### config.mk
export PLATFORM = ihp-sg13g2
export DESIGN_NAME = sdram_req_fetch_flat
export DESIGN_NICKNAME = d
export VERILOG_FILES = /design/src/rtl/sdram_req_fetch_if.sv /design/src/rtl/sdram_req_fetch.sv /design/src/flat_wrapper.sv
export SDC_FILE = /design/constraint.sdc
export NUM_CORES = 1
export LEC_CHECK = 0
export BUFFER_PORTS_ARGS = -buffer_cell sg13g2_buf_2
export CAP_MARGIN = 20
export CORE_ASPECT_RATIO = 0.5
export CORE_MARGIN = 35
export CORE_UTILIZATION = 45
export DETAILED_ROUTE_END_ITERATION = 10
export PLACE_DENSITY_LB_ADDON = 0.12
export SLEW_MARGIN = 20
export SYNTH_ARGS = -nofsm -noshare
export SYNTH_HDL_FRONTEND = slang
export SYNTH_SLANG_ARGS = --single-unit
### constraint.sdc
create_clock -name clk -period 1.2 [get_ports clk]
set_input_delay 0.12 -clock clk [delete_from_list [all_inputs] [get_ports clk]]
set_output_delay 0.12 -clock clk [all_outputs]
set_load 0.01 [all_outputs]
### src/rtl/sdram_req_fetch_if.sv
`default_nettype none
// ============================================================================
//  Module      : sdram_req_fetch_if
//  Description : Bundle between the request-FIFO read port, the request
//                fetcher and the SDRAM command engine.
//                  FIFO side   : fifo_empty, fifo_rd_data, fifo_rd_enable
//                  Command     : cmd_valid/cmd_ready, cmd_we, cmd_addr, cmd_len
//                  Write data  : wdata_valid/wdata_ready, wdata, wdata_last
//                  Status      : hdr_err, req_count
//                master = request fetcher, slave = FIFO + command engine.
//  Revision    : 1.0 - initial release
// ============================================================================
interface sdram_req_fetch_if #(
    parameter int DWIDTH = 16,
    parameter int CNT_W  = 16
);
    // FIFO read port (first-word fall-through)
    logic              fifo_empty;
    logic [DWIDTH-1:0] fifo_rd_data;
    logic              fifo_rd_enable;

    // Command channel
    logic              cmd_valid;
    logic              cmd_ready;
    logic              cmd_we;
    logic [23:0]       cmd_addr;
    logic [3:0]        cmd_len;

    // Write-data channel
    logic              wdata_valid;
    logic              wdata_ready;
    logic [DWIDTH-1:0] wdata;
    logic              wdata_last;

    // Status
    logic              hdr_err;
    logic [CNT_W-1:0]  req_count;

    modport master (
        input  fifo_empty, fifo_rd_data, cmd_ready, wdata_ready,
        output fifo_rd_enable, cmd_valid, cmd_we, cmd_addr, cmd_len,
               wdata_valid, wdata, wdata_last, hdr_err, req_count
    );

    modport slave (
        output fifo_empty, fifo_rd_data, cmd_ready, wdata_ready,
        input  fifo_rd_enable, cmd_valid, cmd_we, cmd_addr, cmd_len,
               wdata_valid, wdata, wdata_last, hdr_err, req_count
    );
endinterface
`default_nettype wire

### src/rtl/sdram_req_fetch.sv
`default_nettype none
// ============================================================================
//  Module      : sdram_req_fetch
//  Description : Read-side consumer of the clock-crossing request FIFO.
//                Pops packed request words (FWFT FIFO), rebuilds one command
//                (direction, 24-bit word address, burst length 1..8) and a
//                stream of write-data beats, and hands both to the SDRAM
//                command engine over valid/ready handshakes.
//
//                Request words, in FIFO order:
//                  H0 = {we, len_m1[2:0], addr[23:12]}
//                  H1 = {rsvd[3:0], addr[11:0]}
//                  len_m1+1 data words follow when we=1.
//
//  Ports       : clk  - controller clock
//                rst  - asynchronous reset, active-high
//                bus  - sdram_req_fetch_if.master (FIFO read port, command
//                       channel, write-data channel, hdr_err, req_count)
//  Revision    : 1.0 - initial release
// ============================================================================
module sdram_req_fetch #(
    parameter int DWIDTH = 16,
    parameter int CNT_W  = 16
) (
    input  logic                  clk,
    input  logic                  rst,
    sdram_req_fetch_if.master     bus
);

    // The packed request format is only defined for 16-bit FIFO words.
    if (DWIDTH != 16) begin : g_bad_dwidth
        $fatal(1, "sdram_req_fetch: DWIDTH must be 16");
    end

    typedef enum logic [1:0] {
        S_HDR0  = 2'd0,
        S_HDR1  = 2'd1,
        S_CMD   = 2'd2,
        S_WDATA = 2'd3
    } state_t;

    state_t            r_state;
    state_t            w_state_nxt;

    logic              r_cmd_we;
    logic [23:0]       r_cmd_addr;
    logic [3:0]        r_cmd_len;
    logic [2:0]        r_beat_cnt;
    logic [CNT_W-1:0]  r_req_count;
    logic              r_hdr_err;

    logic              w_pop;
    logic              w_cmd_valid;
    logic              w_wdata_valid;
    logic              w_wdata_last;
    logic              w_req_done;

    // ------------------------------------------------------------------------
    // Next-state and handshake decode. Every pop is qualified by ~fifo_empty
    // so the FIFO can never be underflowed, whatever state we are in.
    // ------------------------------------------------------------------------
    always_comb begin
        w_state_nxt   = r_state;
        w_pop         = 1'b0;
        w_cmd_valid   = 1'b0;
        w_wdata_valid = 1'b0;
        w_wdata_last  = 1'b0;
        w_req_done    = 1'b0;

        case (r_state)
            S_HDR0: begin
                w_pop = ~bus.fifo_empty;
                if (w_pop) begin
                    w_state_nxt = S_HDR1;
                end
            end

            S_HDR1: begin
                w_pop = ~bus.fifo_empty;
                if (w_pop) begin
                    w_state_nxt = S_CMD;
                end
            end

            S_CMD: begin
                // Held until accepted; nothing else moves meanwhile.
                w_cmd_valid = 1'b1;
                if (bus.cmd_ready) begin
                    if (r_cmd_we) begin
                        w_state_nxt = S_WDATA;
                    end else begin
                        w_req_done  = 1'b1;
                        w_state_nxt = S_HDR0;
                    end
                end
            end

            S_WDATA: begin
                // The FIFO head is the beat itself, so a beat transfer and a
                // pop are the same event.
                w_wdata_valid = ~bus.fifo_empty;
                w_wdata_last  = (r_beat_cnt == 3'd0);
                w_pop         = ~bus.fifo_empty & bus.wdata_ready;
                if (w_pop && w_wdata_last) begin
                    w_req_done  = 1'b1;
                    w_state_nxt = S_HDR0;
                end
            end

            default: begin
                w_state_nxt = S_HDR0;
            end
        endcase
    end

    // ------------------------------------------------------------------------
    // State register
    // ------------------------------------------------------------------------
    always_ff @(posedge clk or posedge rst) begin
        if (rst) begin
            r_state <= S_HDR0;
        end else begin
            r_state <= w_state_nxt;
        end
    end

    // ------------------------------------------------------------------------
    // Command fields, beat counter, completion counter and header error.
    // Command fields only change on header pops, so they stay stable from
    // CMD entry through the whole write burst.
    // ------------------------------------------------------------------------
    always_ff @(posedge clk or posedge rst) begin
        if (rst) begin
            r_cmd_we    <= 1'b0;
            r_cmd_addr  <= 24'd0;
            r_cmd_len   <= 4'd0;
            r_beat_cnt  <= 3'd0;
            r_req_count <= '0;
            r_hdr_err   <= 1'b0;
        end else begin
            r_hdr_err <= 1'b0;

            if ((r_state == S_HDR0) && w_pop) begin
                r_cmd_we           <= bus.fifo_rd_data[15];
                r_cmd_len          <= {1'b0, bus.fifo_rd_data[14:12]} + 4'd1;
                r_cmd_addr[23:12]  <= bus.fifo_rd_data[11:0];
            end

            if ((r_state == S_HDR1) && w_pop) begin
                r_cmd_addr[11:0] <= bus.fifo_rd_data[11:0];
                // Reserved bits are flagged but otherwise ignored.
                r_hdr_err        <= |bus.fifo_rd_data[15:12];
            end

            if ((r_state == S_CMD) && bus.cmd_ready && r_cmd_we) begin
                r_beat_cnt <= 3'(r_cmd_len - 4'd1);
            end

            // Stop at zero on the last beat so the counter idles at 0.
            if ((r_state == S_WDATA) && w_pop && !w_wdata_last) begin
                r_beat_cnt <= r_beat_cnt - 3'd1;
            end

            if (w_req_done) begin
                r_req_count <= r_req_count + 1'b1;
            end
        end
    end

    // ------------------------------------------------------------------------
    // Outputs. The pop strobe is also masked by rst so that nothing is
    // consumed while the block is held in reset.
    // ------------------------------------------------------------------------
    assign bus.fifo_rd_enable = w_pop & ~rst;
    assign bus.cmd_valid      = w_cmd_valid;
    assign bus.cmd_we         = r_cmd_we;
    assign bus.cmd_addr       = r_cmd_addr;
    assign bus.cmd_len        = r_cmd_len;
    assign bus.wdata_valid    = w_wdata_valid;
    assign bus.wdata          = bus.fifo_rd_data;
    assign bus.wdata_last     = w_wdata_last;
    assign bus.hdr_err        = r_hdr_err;
    assign bus.req_count      = r_req_count;

endmodule
`default_nettype wire

### src/flat_wrapper.sv
// flat-port wrapper written by rule: the top's interface ports become plain ports
module sdram_req_fetch_flat 
#(
    parameter int DWIDTH = 16,
    parameter int CNT_W  = 16
)
  (clk, rst, bus_fifo_empty, bus_fifo_rd_data, bus_cmd_ready, bus_wdata_ready, bus_fifo_rd_enable, bus_cmd_valid, bus_cmd_we, bus_cmd_addr, bus_cmd_len, bus_wdata_valid, bus_wdata, bus_wdata_last, bus_hdr_err, bus_req_count);
  sdram_req_fetch_if #(.DWIDTH(DWIDTH), .CNT_W(CNT_W)) bus_i ();
  input  logic clk;
  input  logic rst;
  input wire logic [$bits(bus_i.fifo_empty)-1:0] bus_fifo_empty;
  input wire logic [$bits(bus_i.fifo_rd_data)-1:0] bus_fifo_rd_data;
  input wire logic [$bits(bus_i.cmd_ready)-1:0] bus_cmd_ready;
  input wire logic [$bits(bus_i.wdata_ready)-1:0] bus_wdata_ready;
  output wire logic [$bits(bus_i.fifo_rd_enable)-1:0] bus_fifo_rd_enable;
  output wire logic [$bits(bus_i.cmd_valid)-1:0] bus_cmd_valid;
  output wire logic [$bits(bus_i.cmd_we)-1:0] bus_cmd_we;
  output wire logic [$bits(bus_i.cmd_addr)-1:0] bus_cmd_addr;
  output wire logic [$bits(bus_i.cmd_len)-1:0] bus_cmd_len;
  output wire logic [$bits(bus_i.wdata_valid)-1:0] bus_wdata_valid;
  output wire logic [$bits(bus_i.wdata)-1:0] bus_wdata;
  output wire logic [$bits(bus_i.wdata_last)-1:0] bus_wdata_last;
  output wire logic [$bits(bus_i.hdr_err)-1:0] bus_hdr_err;
  output wire logic [$bits(bus_i.req_count)-1:0] bus_req_count;
  assign bus_i.fifo_empty = bus_fifo_empty;
  assign bus_i.fifo_rd_data = bus_fifo_rd_data;
  assign bus_i.cmd_ready = bus_cmd_ready;
  assign bus_i.wdata_ready = bus_wdata_ready;
  assign bus_fifo_rd_enable = bus_i.fifo_rd_enable;
  assign bus_cmd_valid = bus_i.cmd_valid;
  assign bus_cmd_we = bus_i.cmd_we;
  assign bus_cmd_addr = bus_i.cmd_addr;
  assign bus_cmd_len = bus_i.cmd_len;
  assign bus_wdata_valid = bus_i.wdata_valid;
  assign bus_wdata = bus_i.wdata;
  assign bus_wdata_last = bus_i.wdata_last;
  assign bus_hdr_err = bus_i.hdr_err;
  assign bus_req_count = bus_i.req_count;
  sdram_req_fetch #(.DWIDTH(DWIDTH), .CNT_W(CNT_W)) u_core (.clk(clk), .rst(rst), .bus(bus_i));
endmodule
### ihp-sg13g2_excerpts/config.mk
# From ihp-sg13g2/config.mk (excerpt)
# A value set with ?= is a default, which the design's own settings replace.
export DONT_USE_CELLS += \
sg13g2_lgcp_1 \
sg13g2_sighold \
sg13g2_slgcp_1 \
sg13g2_dfrbp_2
export IO_PLACER_V ?= Metal2
export IO_PLACER_H ?= Metal3
export CORE_MARGIN ?= 17.5
export PLACE_DENSITY ?= 0.65
export MIN_ROUTING_LAYER    ?= Metal2
export MAX_ROUTING_LAYER    ?= Metal5
### ihp-sg13g2_excerpts/tech.lef
# From ihp-sg13g2/lef/sg13g2_tech.lef (excerpt)
LAYER Metal1
  TYPE ROUTING ;
  DIRECTION HORIZONTAL ;
  PITCH 0.42 ;
  WIDTH 0.16 ;
END Metal1
LAYER Metal2
  TYPE ROUTING ;
  DIRECTION VERTICAL ;
  PITCH 0.48 ;
  WIDTH 0.20 ;
END Metal2
LAYER Metal3
  TYPE ROUTING ;
  DIRECTION HORIZONTAL ;
  PITCH 0.42 ;
  WIDTH 0.20 ;
END Metal3
LAYER Metal4
  TYPE ROUTING ;
  DIRECTION VERTICAL ;
  PITCH 0.48 ;
  WIDTH 0.20 ;
END Metal4
LAYER Metal5
  TYPE ROUTING ;
  DIRECTION HORIZONTAL ;
  PITCH 0.42 ;
  WIDTH 0.20 ;
END Metal5
# From ihp-sg13g2/lef/sg13g2_stdcell.lef (excerpt)
SITE CoreSite
  CLASS CORE ;
  SIZE 0.48 BY 3.78 ;
END CoreSite
### ihp-sg13g2_excerpts/setRC.tcl
# From ihp-sg13g2/setRC.tcl (excerpt)
# Resistance in kohm and capacitance in pF, per um of wire. Final timing uses extracted values instead.
set_layer_rc -layer Metal2 -resistance 2.53519E-03 -capacitance 1.69121E-04
set_layer_rc -layer Metal3 -resistance 1.54329E-03 -capacitance 1.82832E-04
set_layer_rc -layer Metal4 -resistance 6.31424E-04 -capacitance 1.66454E-04
set_layer_rc -layer Metal5 -resistance 6.84051E-04 -capacitance 8.57431E-05
set_wire_rc -signal -resistance 2.07259E-03 -capacitance 1.73072E-04
set_wire_rc -clock -resistance 2.48603E-03 -capacitance 1.44812E-04
### ihp-sg13g2_excerpts/cells.lib
/* Excerpt of the cell library that the flow read, with its values unchanged. Cells: for some kinds
   of gate, the type with the most instances after synthesis of run 1. It also covers part of the
   worst setup path after synthesis of run 1. Delay tables are given for some arcs of that path, cut
   to the rows and columns near its slews and loads. Where several tables fit an arc's edges, the
   slowest sets its delay; tables that set no delay on this path are left out. Other cells,
   attributes and tables are omitted. */
/* ihp-sg13g2/lib/sg13g2_stdcell_typ_1p20V_25C.lib */
library (sg13g2_stdcell_typ_1p20V_25C) {
  delay_model : table_lookup;
  capacitive_load_unit (1,pf);
  leakage_power_unit : "1pW";
  time_unit : "1ns";
  voltage_unit : "1V";
  nom_temperature : 25;
  nom_voltage : 1.2;
  operating_conditions (sg13g2_stdcell_typ_1p20V_25C) {
    process : 1;
    temperature : 25;
    voltage : 1.2;
  }
  lu_table_template (TIMING_DELAY_7x7ds1) {
    variable_1 : input_net_transition;
    variable_2 : total_output_net_capacitance;
  }
  cell (sg13g2_and3_2) {
    area : 12.7008;
    pin (X) {
      direction : "output";
      function : "(A*B*C)";
      max_capacitance : 0.6;
      timing () {
        related_pin : "A";
        timing_sense : positive_unate;
        timing_type : combinational;
        cell_rise (TIMING_DELAY_7x7ds1) {
          index_1 ("0.0966, 0.174");
          index_2 ("0.001, 0.0468");
          values ( \
            "0.146686, 0.235933", \
            "0.174149, 0.264959" \
          );
        }
      }
    }
    pin (A) {
      direction : "input";
      capacitance : 0.00255446;
    }
    pin (B) {
      direction : "input";
      capacitance : 0.00252396;
    }
    pin (C) {
      direction : "input";
      capacitance : 0.00252784;
    }
  }
  cell (sg13g2_buf_1) {
    area : 7.2576;
    cell_leakage_power : 110.317;
    pin (X) {
      direction : "output";
      function : "A";
      max_capacitance : 0.3;
    }
    pin (A) {
      direction : "input";
      capacitance : 0.00226339;
    }
  }
  cell (sg13g2_dfrbpq_1) {
    area : 48.9888;
    cell_leakage_power : 510.516;
    pin (Q) {
      direction : "output";
      function : "IQ";
      max_capacitance : 0.3;
      timing () {
        related_pin : "CLK";
        timing_sense : non_unate;
        timing_type : rising_edge;
        cell_rise (TIMING_DELAY_7x7ds1) {
          index_1 ("0.0186, 0.0966");
          index_2 ("0.0234, 0.039");
          values ( \
            "0.221556, 0.264872", \
            "0.259702, 0.303134" \
          );
        }
      }
    }
    pin (CLK) {
      direction : "input";
      capacitance : 0.00276968;
    }
    pin (D) {
      direction : "input";
      capacitance : 0.00141962;
    }
    pin (RESET_B) {
      direction : "input";
      capacitance : 0.00508666;
    }
    ff (IQ,IQN) {
      clear : "RESET_B'";
      clocked_on : "CLK";
      next_state : "D";
    }
  }
  cell (sg13g2_mux2_1) {
    area : 18.144;
    cell_leakage_power : 246.339;
    pin (X) {
      direction : "output";
      function : "(!S*A0)+(S*A1)";
      max_capacitance : 0.3;
    }
    pin (A0) {
      direction : "input";
      capacitance : 0.00278055;
    }
    pin (A1) {
      direction : "input";
      capacitance : 0.00288461;
    }
    pin (S) {
      direction : "input";
      capacitance : 0.00505031;
    }
  }
  cell (sg13g2_nand3_1) {
    area : 9.072;
    pin (Y) {
      direction : "output";
      function : "!(A*B*C)";
      max_capacitance : 0.3;
      timing () {
        related_pin : "C";
        timing_sense : negative_unate;
        timing_type : combinational;
        cell_fall (TIMING_DELAY_7x7ds1) {
          index_1 ("0.0966, 0.174");
          index_2 ("0.001, 0.0234");
          values ( \
            "0.0828929, 0.223763", \
            "0.099889, 0.250183" \
          );
        }
      }
    }
    pin (A) {
      direction : "input";
      capacitance : 0.00287977;
    }
    pin (B) {
      direction : "input";
      capacitance : 0.00300949;
    }
    pin (C) {
      direction : "input";
      capacitance : 0.00297917;
    }
  }
  cell (sg13g2_nor3_1) {
    area : 9.072;
    pin (Y) {
      direction : "output";
      function : "!(A+B+C)";
      max_capacitance : 0.3;
      timing () {
        related_pin : "B";
        timing_sense : negative_unate;
        timing_type : combinational;
        cell_rise (TIMING_DELAY_7x7ds1) {
          index_1 ("0.174, 0.3294, 0.6408");
          index_2 ("0.001, 0.0234, 0.039");
          values ( \
            "0.112423, 0.325133, 0.462346", \
            "0.133441, 0.375226, 0.51581", \
            "0.161297, 0.45986, 0.614888" \
          );
        }
      }
    }
    pin (A) {
      direction : "input";
      capacitance : 0.00301098;
    }
    pin (B) {
      direction : "input";
      capacitance : 0.00302226;
    }
    pin (C) {
      direction : "input";
      capacitance : 0.00289876;
    }
  }
  cell (sg13g2_xnor2_1) {
    area : 14.5152;
    cell_leakage_power : 194.767;
    pin (Y) {
      direction : "output";
      function : "!(A^B)";
      max_capacitance : 0.3;
      timing () {
        related_pin : "B";
        timing_sense : positive_unate;
        timing_type : combinational;
        when : "A";
        cell_fall (TIMING_DELAY_7x7ds1) {
          index_1 ("0.0186, 0.0966, 0.174");
          index_2 ("0.001, 0.0234, 0.039");
          values ( \
            "0.0719399, 0.16319, 0.226812", \
            "0.103958, 0.197621, 0.261463", \
            "0.124748, 0.219568, 0.283388" \
          );
        }
      }
    }
    pin (A) {
      direction : "input";
      capacitance : 0.00562179;
    }
    pin (B) {
      direction : "input";
      capacitance : 0.00508831;
    }
  }
}
* After elaboration in Yosys (flattened, before gate mapping)
Cells that the tools add are included.
** Cells by class
- Add/sub/neg operators :: 4
- Eq/ne operators :: 7
- Muxes and demuxes :: 17
- Bitwise operators :: 4
- Reductions and logical operators :: 14
** Operators with widths (number)
- 16-bit by 1-bit adder with 16-bit output, second input constant :: 1
- 2-bit 2-to-1 mux :: 5
- 2-bit one-hot mux with 4 select lines :: 1
- 1-bit logical AND :: 7
- 1-bit 2-to-1 mux :: 7
- 3-bit 2-to-1 mux :: 2
- 2-bit inequality test, second input constant :: 3
- 3-bit by 1-bit subtractor with 3-bit output, second input constant :: 2
- 3-bit by 1-bit adder with 4-bit output, second input constant :: 1
- 2-bit == test, second input constant :: 2
- 1-bit one-hot mux with 2 select lines :: 2
- 4-bit AND reduction :: 1
- 4-bit OR reduction :: 1
- 3-bit zero test :: 1
- 1-bit AND :: 2
- 2-bit by 1-bit == test with 1-bit output, second input constant :: 1
- 2-bit zero test :: 1
- 2-bit by 1-bit inequality test with 1-bit output, second input constant :: 1
- 1-bit inverter :: 2
- 2-bit nonzero test :: 1
- 2-bit OR reduction :: 1
- 1-bit zero test :: 1
** Word-level totals
- Register bits :: 51
- Input bits :: 21
- Output and inout port bits :: 66
- Word-level logic and storage cells :: 54

* Depth between registers and ports, before layout
Gate-level depths: netlist of run 1.
- Depth in word-level cells :: 6
- Mapped depth :: 6
- Depth with buffers taken out :: 5

* Worst setup path before layout of run 1
Ideal clock, no wire load.
- Kind :: register to register
- From :: register u_core.r_req_count[1], in the netlist u_core.bus.req_count[1]
- To :: register u_core.r_req_count[14], in the netlist u_core.bus.req_count[14]
- Setup time :: 123 ps
- Data arrival time :: 978 ps
- Required time :: 1077 ps
- Path slack :: 99 ps
- Cell stages (with the launch flop) :: 6
- Path buffers :: 0
- Period minus slack after synthesis :: 1101 ps
- Cell sequence :: dfrbpq_1 > and3_2 > nand4_1 > nor3_1 > nand3_1 > xnor2_1
** Between the ends
- Word-level cells in the longest chain between the ends :: 1
** RTL lines
- start, declared :: line sdram_req_fetch.sv:49 : logic [CNT_W-1:0] r_req_count;
- start signal, assigned :: line sdram_req_fetch.sv:165 : r_req_count <= r_req_count + 1'b1;
- 16-bit by 1-bit adder with 16-bit output :: line sdram_req_fetch.sv:165
No other way between the ends.
A chain may end at the register's enable or synchronous reset.

* Final worst setup path of run 1
- From :: register u_core.r_beat_cnt[0]
- To :: register u_core.r_req_count[5], in the netlist u_core.bus.req_count[5]
** Between the ends
- Word-level cells in the longest chain between the ends :: 4
** RTL lines
- start, declared :: line sdram_req_fetch.sv:48 : logic [2:0] r_beat_cnt;
- start signal, assigned :: line sdram_req_fetch.sv:156 : r_beat_cnt <= 3'(r_cmd_len - 4'd1);
- start signal, assigned :: line sdram_req_fetch.sv:161 : r_beat_cnt <= r_beat_cnt - 3'd1;
- 3-bit zero test :: line sdram_req_fetch.sv:102 : w_wdata_last = (r_beat_cnt == 3'd0);
- 1-bit logical AND :: line sdram_req_fetch.sv:104 : if (w_pop && w_wdata_last) begin
- 1-bit 2-to-1 mux :: line sdram_req_fetch.sv:104
- 1-bit one-hot mux with 2 select lines :: line sdram_req_fetch.sv:70 : case (r_state)
No other way between the ends.

* Use of the excerpt's cells after synthesis of run 1
** Instances and area
- dfrbpq_1 :: number 51, total area 2498.4 um^2
- mux2_1 :: number 24, total area 435.5 um^2
- buf_1 :: number 19, total area 137.9 um^2
- xnor2_1 :: number 15, total area 217.7 um^2
- nand3_1 :: number 8, total area 72.6 um^2
- nor3_1 :: number 6, total area 54.4 um^2
- and3_2 :: number 1, total area 12.7 um^2
- types not in the excerpt (22) :: number 72, total area 691.2 um^2
- total :: number 196, total area 4120.5 um^2

* Worst setup path after synthesis of run 1, arc by arc
Ideal clock, no wire load.
** Launch
- Kind :: register to register
- Launch clock arrival :: 0.0000 ns
** Arc by arc
- dfrbpq_1 :: arc CLK->Q, edges rise->rise, input transition 0.0000 ns, fanout 5, output load 0.0240 pF, cell delay 0.2143 ns
- and3_2 :: arc A->X, edges rise->rise, input transition 0.1057 ns, fanout 6, output load 0.0175 pF, cell delay 0.1822 ns
- nand4_1 :: arc C->Y, edges rise->fall, input transition 0.0628 ns, fanout 4, output load 0.0148 pF, cell delay 0.2051 ns
- nor3_1 :: arc B->Y, edges fall->rise, input transition 0.2005 ns, fanout 2, output load 0.0057 pF, cell delay 0.1616 ns
- nand3_1 :: arc C->Y, edges rise->fall, input transition 0.1302 ns, fanout 1, output load 0.0051 pF, cell delay 0.1166 ns
- xnor2_1 :: arc B->Y, edges fall->fall, input transition 0.0784 ns, fanout 1, output load 0.0014 pF, cell delay 0.0983 ns
** End of the path
- Data arrival time :: 0.9780 ns
- Required time :: 1.0766 ns
- Path slack :: 0.0986 ns

==> results.env, run 1 <==
FIN_CRIT_NS=1.14
TRACK_USAGE=0.0422
CRIT_PATH_MAX_FANOUT=8
UTILIZATION=0.600
GRT.METAL2_USAGE=0.0949
ANTENNA-DIODE-COUNT=0
AREA.SEQUENTIAL_MM2=0.00250
FINALWEIGHTEDCONGESTION=0.530
SETUP_TOTAL_NEGATIVE_SLACK_NS=0
PERIOD_UTILIZATION_POST_ROUTE=0.948
SETUP_VIOLATIONS_FINAL=0
SYNTH_CELLS=196
POST_SYNTH_NUM_CELL_TYPES=29
PIN_COUNT=87
FIRST_GLOBAL_VIAS=1772
SYN_AREA_PER_CELL_UM2=21.0
CTS.ROOT.BUFFER_CELL='sg13g2_buf_4'
CTS_SINKS=51
CTS_BUFFER_DEPTH=2
MULTIINPUTGATEAREA_MM2=0.00142
POWER_DENSITY_mW_PER_MM2=1090
CLKSLEWWORSTSETUPHOLDPATHS_NS=0.05
SLEW_HEADROOM=0.910
DETAILED_ROUTE_DRC_ERROR_COUNT=0
SYNTH_FF_TYPE='sg13g2_dfrbpq_1'
FIRST_ITER_VIOLATIONS=56
TIMING.MAX_CAP.VIOLATIONS=0
BUSIEST_LAYER='Metal2'
FINAL_MAX_SLEW_VIOLS=0
CRITICAL_PATH_ARRIVAL_NS=1.26
HOLD_PATH.CLASS='primary input to flip-flop'
IO_BUFFER_COUNT=86
GRT_START_MAX_NET_PINS=9
FLOORPLAN.ROWS=17
VIAS_CELL=5.39
AREA_ADDED_BETWEEN_SYNTHESIS_AND_FINISH_PCT=26.2
WORST-SLEW-PIN-TRANSITION_NS=0.226
METAL3_USAGE=0.0757
FIN_AREA_MM2=0.00520
FINAL_LAYOUT_SIZE_SUFFIX_GT1_FRAC=0.345
WORSTSKEWPAIRLATENCY_NS=0.23
FINAL_HOLD_VIOL_COUNT=0
INSTANCE_AREA_AFTER_PLACEMENT_MM2=0.00495
START_KIND='flip-flop'
TAPCELL.INSERTED=0
POST-ROUTE-WORST-SETUP-SLACK_NS=0.0629
WORSTPATHREQUIRED_NS=1.32
NNETSFINAL=328
FINAL_ANTENNA_NET_COUNT=0
END_KIND='flip-flop'
DIE_AREA_MM2=0.0283
YOSYS_WARNINGS=1
MAX_CLOCK_FREQ_GHz=0.879
FINAL_HOLD_SLACK_NS=0.0629
R2R-END='u_core.bus.req_count[5]'
DRV_FANOUT=0
TIMING.CRITICAL_PATH.FROM='u_core.r_beat_cnt[0]'
HOLDCRITSTARTPOINT='bus_fifo_rd_data[15]'
CTS-HTREE-LEVELS=3
HOLD_PATH_DEPTH=3
SYNTH_NETS=217
YOSYSSEQAREASHARE=0.606
CLOCK_BUFFERS_CREATED_BY_TRITONCTS=9
FLOORPLAN.INITIALDENSITY=0.475
REG_TO_REG_START='u_core.r_beat_cnt[0]'
SYN_AREA_MM2=0.00412
NUMBER_OF_ANTENNA_VIOLATIONS_AT_THE_FIRST_CHECK_IN_GLOBAL_ROUTING=0
GRT_PASS1_WL_UM=13000
SETUP.WORST_PATH.CLASS='flip-flop to flip-flop'
OVERFLOW=0
FLOORPLAN.DIE.HEIGHT_UM=138
HOLD_BUFFERS=0
COREAREA_MM2=0.00867
FIN_SKEW_NS=0.00684
DIE_W_UM=205
IRDROPWORSTVDD_mV=6.82
STATUS='finished clean'
TIMING.HOLD.WORST_ENDPOINT='u_core.bus.cmd_we'
POWER_LEAKAGE_nW=251
CTS_TREE='done'
DR_TOTAL_VIAS=1671
DPL.HPWL_UM=7620
DRT-WIRELENGTH-PER-CELL_UM=29.7
GLOBALROUTEMETAL4UTIL=0
POSTSYNTHREGISTERBITS=51
POST_PLACEMENT_SETUP_SLACK_NS=0.0343
REG2REG_DEPTH=6
SETUP.REG_TO_REG.WORST_SLACK_NS=0.06
DRT_FIRST_PASS_ITERS=4
DETAIL_ROUTE.WIRELENGTH_UM=9200
LAYOUT.FILLER_CELLS=449
-- Yosys cell counts, types with 4 or more instances --
cell type	instances	area, µm²
sg13g2_o21ai_1	6	54.4
sg13g2_inv_1	9	49.0
sg13g2_nand3_1	8	72.6
sg13g2_nor3_1	6	54.4
sg13g2_buf_1	19	138
sg13g2_mux2_1	24	435
sg13g2_xnor2_1	15	218
sg13g2_a21oi_1	4	36.3
sg13g2_dfrbpq_1	51	2500
sg13g2_nor2_1	15	109
sg13g2_nand2_1	9	65.3
sg13g2_xor2_1	5	72.6
sg13g2_nand4_1	4	43.5
-- cell usage in the layout (no fill, tap or decap), types with 2 or more instances in the layout --
| cell | n |
|---|---|
| sg13g2_a21oi_1 | 4 |
| sg13g2_and2_1 | 2 |
| sg13g2_and4_1 | 2 |
| sg13g2_buf_1 | 29 |
| sg13g2_buf_2 | 87 |
| sg13g2_buf_4 | 11 |
| sg13g2_buf_8 | 2 |
| sg13g2_dfrbpq_1 | 50 |
| sg13g2_inv_1 | 13 |
| sg13g2_mux2_1 | 24 |
| sg13g2_nand2_1 | 9 |
| sg13g2_nand3_1 | 8 |
| sg13g2_nand3b_1 | 2 |
| sg13g2_nand4_1 | 4 |
| sg13g2_nor2_1 | 14 |
| sg13g2_nor3_1 | 6 |
| sg13g2_nor4_1 | 2 |
| sg13g2_o21ai_1 | 6 |
| sg13g2_or3_1 | 2 |
| sg13g2_xnor2_1 | 15 |
| sg13g2_xor2_1 | 5 |
-- metal layers --
layer / vias to the layer above / routed length [µm]
Metal5: - / 0
Metal3: 18 / 4450
Metal2: 735 / 4670
Metal1: 918 / -
Metal4: 0 / 85
-- sequential cells by signal, summed over array words and instances (netlist names) --
signal and count:
u_core.bus.hdr_err 1, u_core.bus.cmd_len 4, u_core.r_state 2, u_core.bus.cmd_we 1, u_core.r_beat_cnt 3, u_core.bus.req_count 16, u_core.bus.cmd_addr 24
-- per-stage QoR --
stage | cells | total power, mW
3_3_place_gp | 285 | 5.02
5_1_grt | 310 | 5.98
3_5_place_dp | 285 | 5.06
2_1_floorplan | 196 | 4.24
4_1_cts | 300 | 5.71
6_report | 310 | 5.66
-- where the power goes --
group | internal, mW | switching [mW]
logic | 0.853 | 0.747
registers | 3.17 | 0.243
clock network | 0.289 | 0.358
-- timing repair --
item	in CTS	in global routing
resized for setup	1	1
cloned	0	0
setup buffers	1	10
setup endpoints to repair	1	10
pin swaps	1	3
-- cells by family after synthesis --
group,share of synthesized area
AO/OA/AOI/OAI,0.0348
XOR/XNOR,0.0705
AND/OR/NAND/NOR,0.132
multiplexers,0.106
buffers and inverters,0.0511
flip-flops,0.606
-- worst max-delay path, stage by stage (launching register included) --
cell and delay (ns):
sg13g2_dfrbpq_1 0.21, sg13g2_or3_1 0.21, sg13g2_nor4_1 0.14, sg13g2_a21o_2 0.16, sg13g2_buf_2 0.11, sg13g2_nand3_1 0.09, sg13g2_xnor2_1 0.10
-- how the worst max path moves through the flow --
stage / cells past startpoint / to
finish: 6 / u_core.bus.req_count[5]
global route: 7 / u_core.bus.req_count[5]
CTS: 6 / u_core.bus.req_count[15]
detailed placement: 5 / u_core.bus.req_count[15]
global placement: 5 / u_core.bus.req_count[15]
floorplan: 5 / u_core.bus.req_count[14]
-- layout make-up --
class / count / share of cell area
clock inverters: 5 / 0.00523
multi-input cells: 116 / 0.272
repair buffers: 120 / 0.207
clock buffers: 9 / 0.0251
flip-flops and latches: 51 / 0.481
inverters: 9 / 0.00977
No activity file was read; power rests on OpenSTA's default activity.
==> inputs of run 2 (changes only) <==
- clock period: 1.2 -> 1.4 ns (I/O delays scaled with it)
==> run 2 against run 1 <==
Effect of this change:
- via count fell by 3.8%
- first-iteration DRC count fell by 45%
- utilization fell by 1.8 points
- flip-flop and latch count did not move
- critical endpoint is now bus_fifo_rd_enable
- largest power group unchanged
- highest routed layer unchanged
==> results.env, run 2 (synthesized netlist as in run 1, its figures left out) <==
DPL.HPWL_UM=7670
FINAL_HOLD_SLACK_NS=0.0881
REG2REG_DEPTH=6
DRT_FIRST_PASS_ITERS=3
MAX_CLOCK_FREQ_GHz=0.800
DIE_AREA_MM2=0.0283
GRT_PASS1_WL_UM=13200
PIN_COUNT=87
MOSTFREQUENTLAYOUTCELL='sg13g2_buf_2'
SETUP.REG_TO_REG.WORST_SLACK_NS=0.15
HOLD_PATH_DEPTH=3
HOLDCRITSTARTPOINT='bus_fifo_rd_data[15]'
TOTAL_POWER_mW=4.79
CRITICAL_PATH.MAX_STAGE_DELAY_NS=0.25
FINAL_ANTENNA_NET_COUNT=0
TRACK_USAGE=0.0429
SETUP.WORST_PATH.CLASS='flip-flop to output port'
TIMING.MAX_CAP.VIOLATIONS=0
LAYOUT.CELLS.MOST_COMMON_LIST='sg13g2_buf_2 (91), sg13g2_dfrbpq_1 (51), sg13g2_mux2_1 (24), sg13g2_xnor2_1 (15)'
FINAL_LAYOUT_SIZE_SUFFIX_GT1_FRAC=0.356
IRDROPWORSTVDD_mV=5.19
CTS_BUFFER_DEPTH=2
TIMING.CRITICAL_PATH.MODE_CELL='sg13g2_nor2_1'
DIE_W_UM=205
CTS-HTREE-LEVELS=3
REG_TO_REG_START='u_core.r_state[1]'
FLOORPLAN.INITIALDENSITY=0.475
CRIT_PATH_MAX_FANOUT=7
HOLD_PATH.CLASS='primary input to flip-flop'
WORSTPATHREQUIRED_NS=1.26
INSTANCES_NO_FILL=295
STATUS='finished clean'
VIAS_CELL=5.45
CRITICAL_PATH_ARRIVAL_NS=1.11
WORST-SLEW-PIN-TRANSITION_NS=0.260
POST_PLACEMENT_SETUP_SLACK_NS=0.172
DETAIL_ROUTE.WIRELENGTH_UM=9250
CTS.ROOT.BUFFER_CELL='sg13g2_buf_4'
FLOORPLAN.ROWS=17
NNETSFINAL=313
CRIT_PATH_CELL_TRACE='nand3b_1 -> buf_1 -> nor2_2 -> nor2_1 -> nor2_1 -> buf_2'
SETUP_VIOLATIONS_FINAL=0
IO_BUFFER_COUNT=86
CLOCK_BUFFERS_CREATED_BY_TRITONCTS=9
MULTIINPUTGATEAREA_MM2=0.00142
DETAILED_ROUTE_DRC_ERROR_COUNT=0
PERIOD_UTILIZATION_POST_ROUTE=0.893
CLKSLEWWORSTSETUPHOLDPATHS_NS=0.05
UTILIZATION=0.582
HOLD_BUFFERS=0
START_KIND='flip-flop'
FLOORPLAN.DIE.HEIGHT_UM=138
NUMBER_OF_ANTENNA_VIOLATIONS_AT_THE_FIRST_CHECK_IN_GLOBAL_ROUTING=0
TIMING.HOLD.WORST_ENDPOINT='u_core.bus.cmd_we'
CTS_SINKS=51
FINAL_HOLD_VIOL_COUNT=0
END_KIND='output port'
FIN_SKEW_NS=0.00373
FINALWEIGHTEDCONGESTION=0.552
INSTANCE_AREA_AFTER_PLACEMENT_MM2=0.00488
POWER_DENSITY_mW_PER_MM2=949
CTS_TREE='done'
AREA_ADDED_BETWEEN_SYNTHESIS_AND_FINISH_PCT=22.5
LAYOUT.FILLER_CELLS=474
FINAL_MAX_SLEW_VIOLS=0
COREAREA_MM2=0.00867
LARGEST_REGISTER_FFS=24
TAPCELL.INSERTED=0
RSZ0062_AT_GRT='no'
WORSTSKEWPAIRLATENCY_NS=0.23
SLEW_HEADROOM=0.896
FIRST_GLOBAL_VIAS=1732
FIN_AREA_MM2=0.00505
OVERFLOW=0
DRV_FANOUT=0
ANTENNA-DIODE-COUNT=0
SETUP_TOTAL_NEGATIVE_SLACK_NS=0
POWER_LEAKAGE_nW=253
DRT-WIRELENGTH-PER-CELL_UM=31.3
FIN_CRIT_NS=1.25
POST-ROUTE-WORST-SETUP-SLACK_NS=0.150
PLACE.DETAILED.INSTANCES=280
GRT_START_MAX_NET_PINS=9
FIRST_ITER_VIOLATIONS=31
DR_TOTAL_VIAS=1608
AREA.SEQUENTIAL_MM2=0.00250
SLOWEST_STAGE='sg13g2_dfrbpq_1'
R2R-END='u_core.bus.req_count[11]'
==> run 2: final cells by class <==
type                            count  area share
Timing Repair Buffer              105       0.184
Sequential cell                    51       0.495
Clock buffer                        9      0.0259
Clock inverter                      5     0.00539
Inverter                            9     0.00971
Multi-Input combinational cell    116       0.280
==> run 2: worst max-delay path by stage <==
stage / slack (ns) / startpoint / to / depth (start not counted)
2_1_floorplan: 0.16 / rst / u_core.bus.cmd_addr[0] / 1
3_3_place_gp: 0.24 / u_core.r_state[0] / u_core.bus.req_count[10] / 6
3_5_place_dp: 0.17 / u_core.r_state[0] / u_core.bus.req_count[10] / 6
4_1_cts: 0.09 / u_core.r_state[1] / bus_fifo_rd_enable / 6
5_1_grt: 0.001 / u_core.r_state[1] / bus_fifo_rd_enable / 6
6_report: 0.15 / u_core.r_state[1] / bus_fifo_rd_enable / 6
==> run 2: power breakdown <==
part / switching (mW) / internal, mW
Combinational: 0.599 / 0.674
Clock: 0.315 / 0.248
Sequential: 0.239 / 2.71
Total: 1.15 / 3.64
==> run 2: routing by layer <==
layer	vias up	global-route usage	wire length, µm
Metal1	891	-	-
Metal2	715	0.100	4910
Metal3	2	0.0738	4330
Metal4	0	0	2
Metal5	-	0	0
==> run 2: timing repair <==
| item | 4_1_cts | 5_1_grt |
|---|---|---|
| pin swaps | 0 | 1 |
| setup buffers | 0 | 1 |
| endpoints found under the hold margin | 0 | 0 |
| setup endpoints to repair | 1 | 1 |
| gates resized for setup | 1 | 0 |
==> run 2: critical path, delay by kind of cell (launching register included) <==
| kind | cells | cell delay (ns) |
|---|---|---|
| buf+inv | 2 | 0.22 |
| flops | 1 | 0.25 |
| simple gates | 4 | 0.42 |
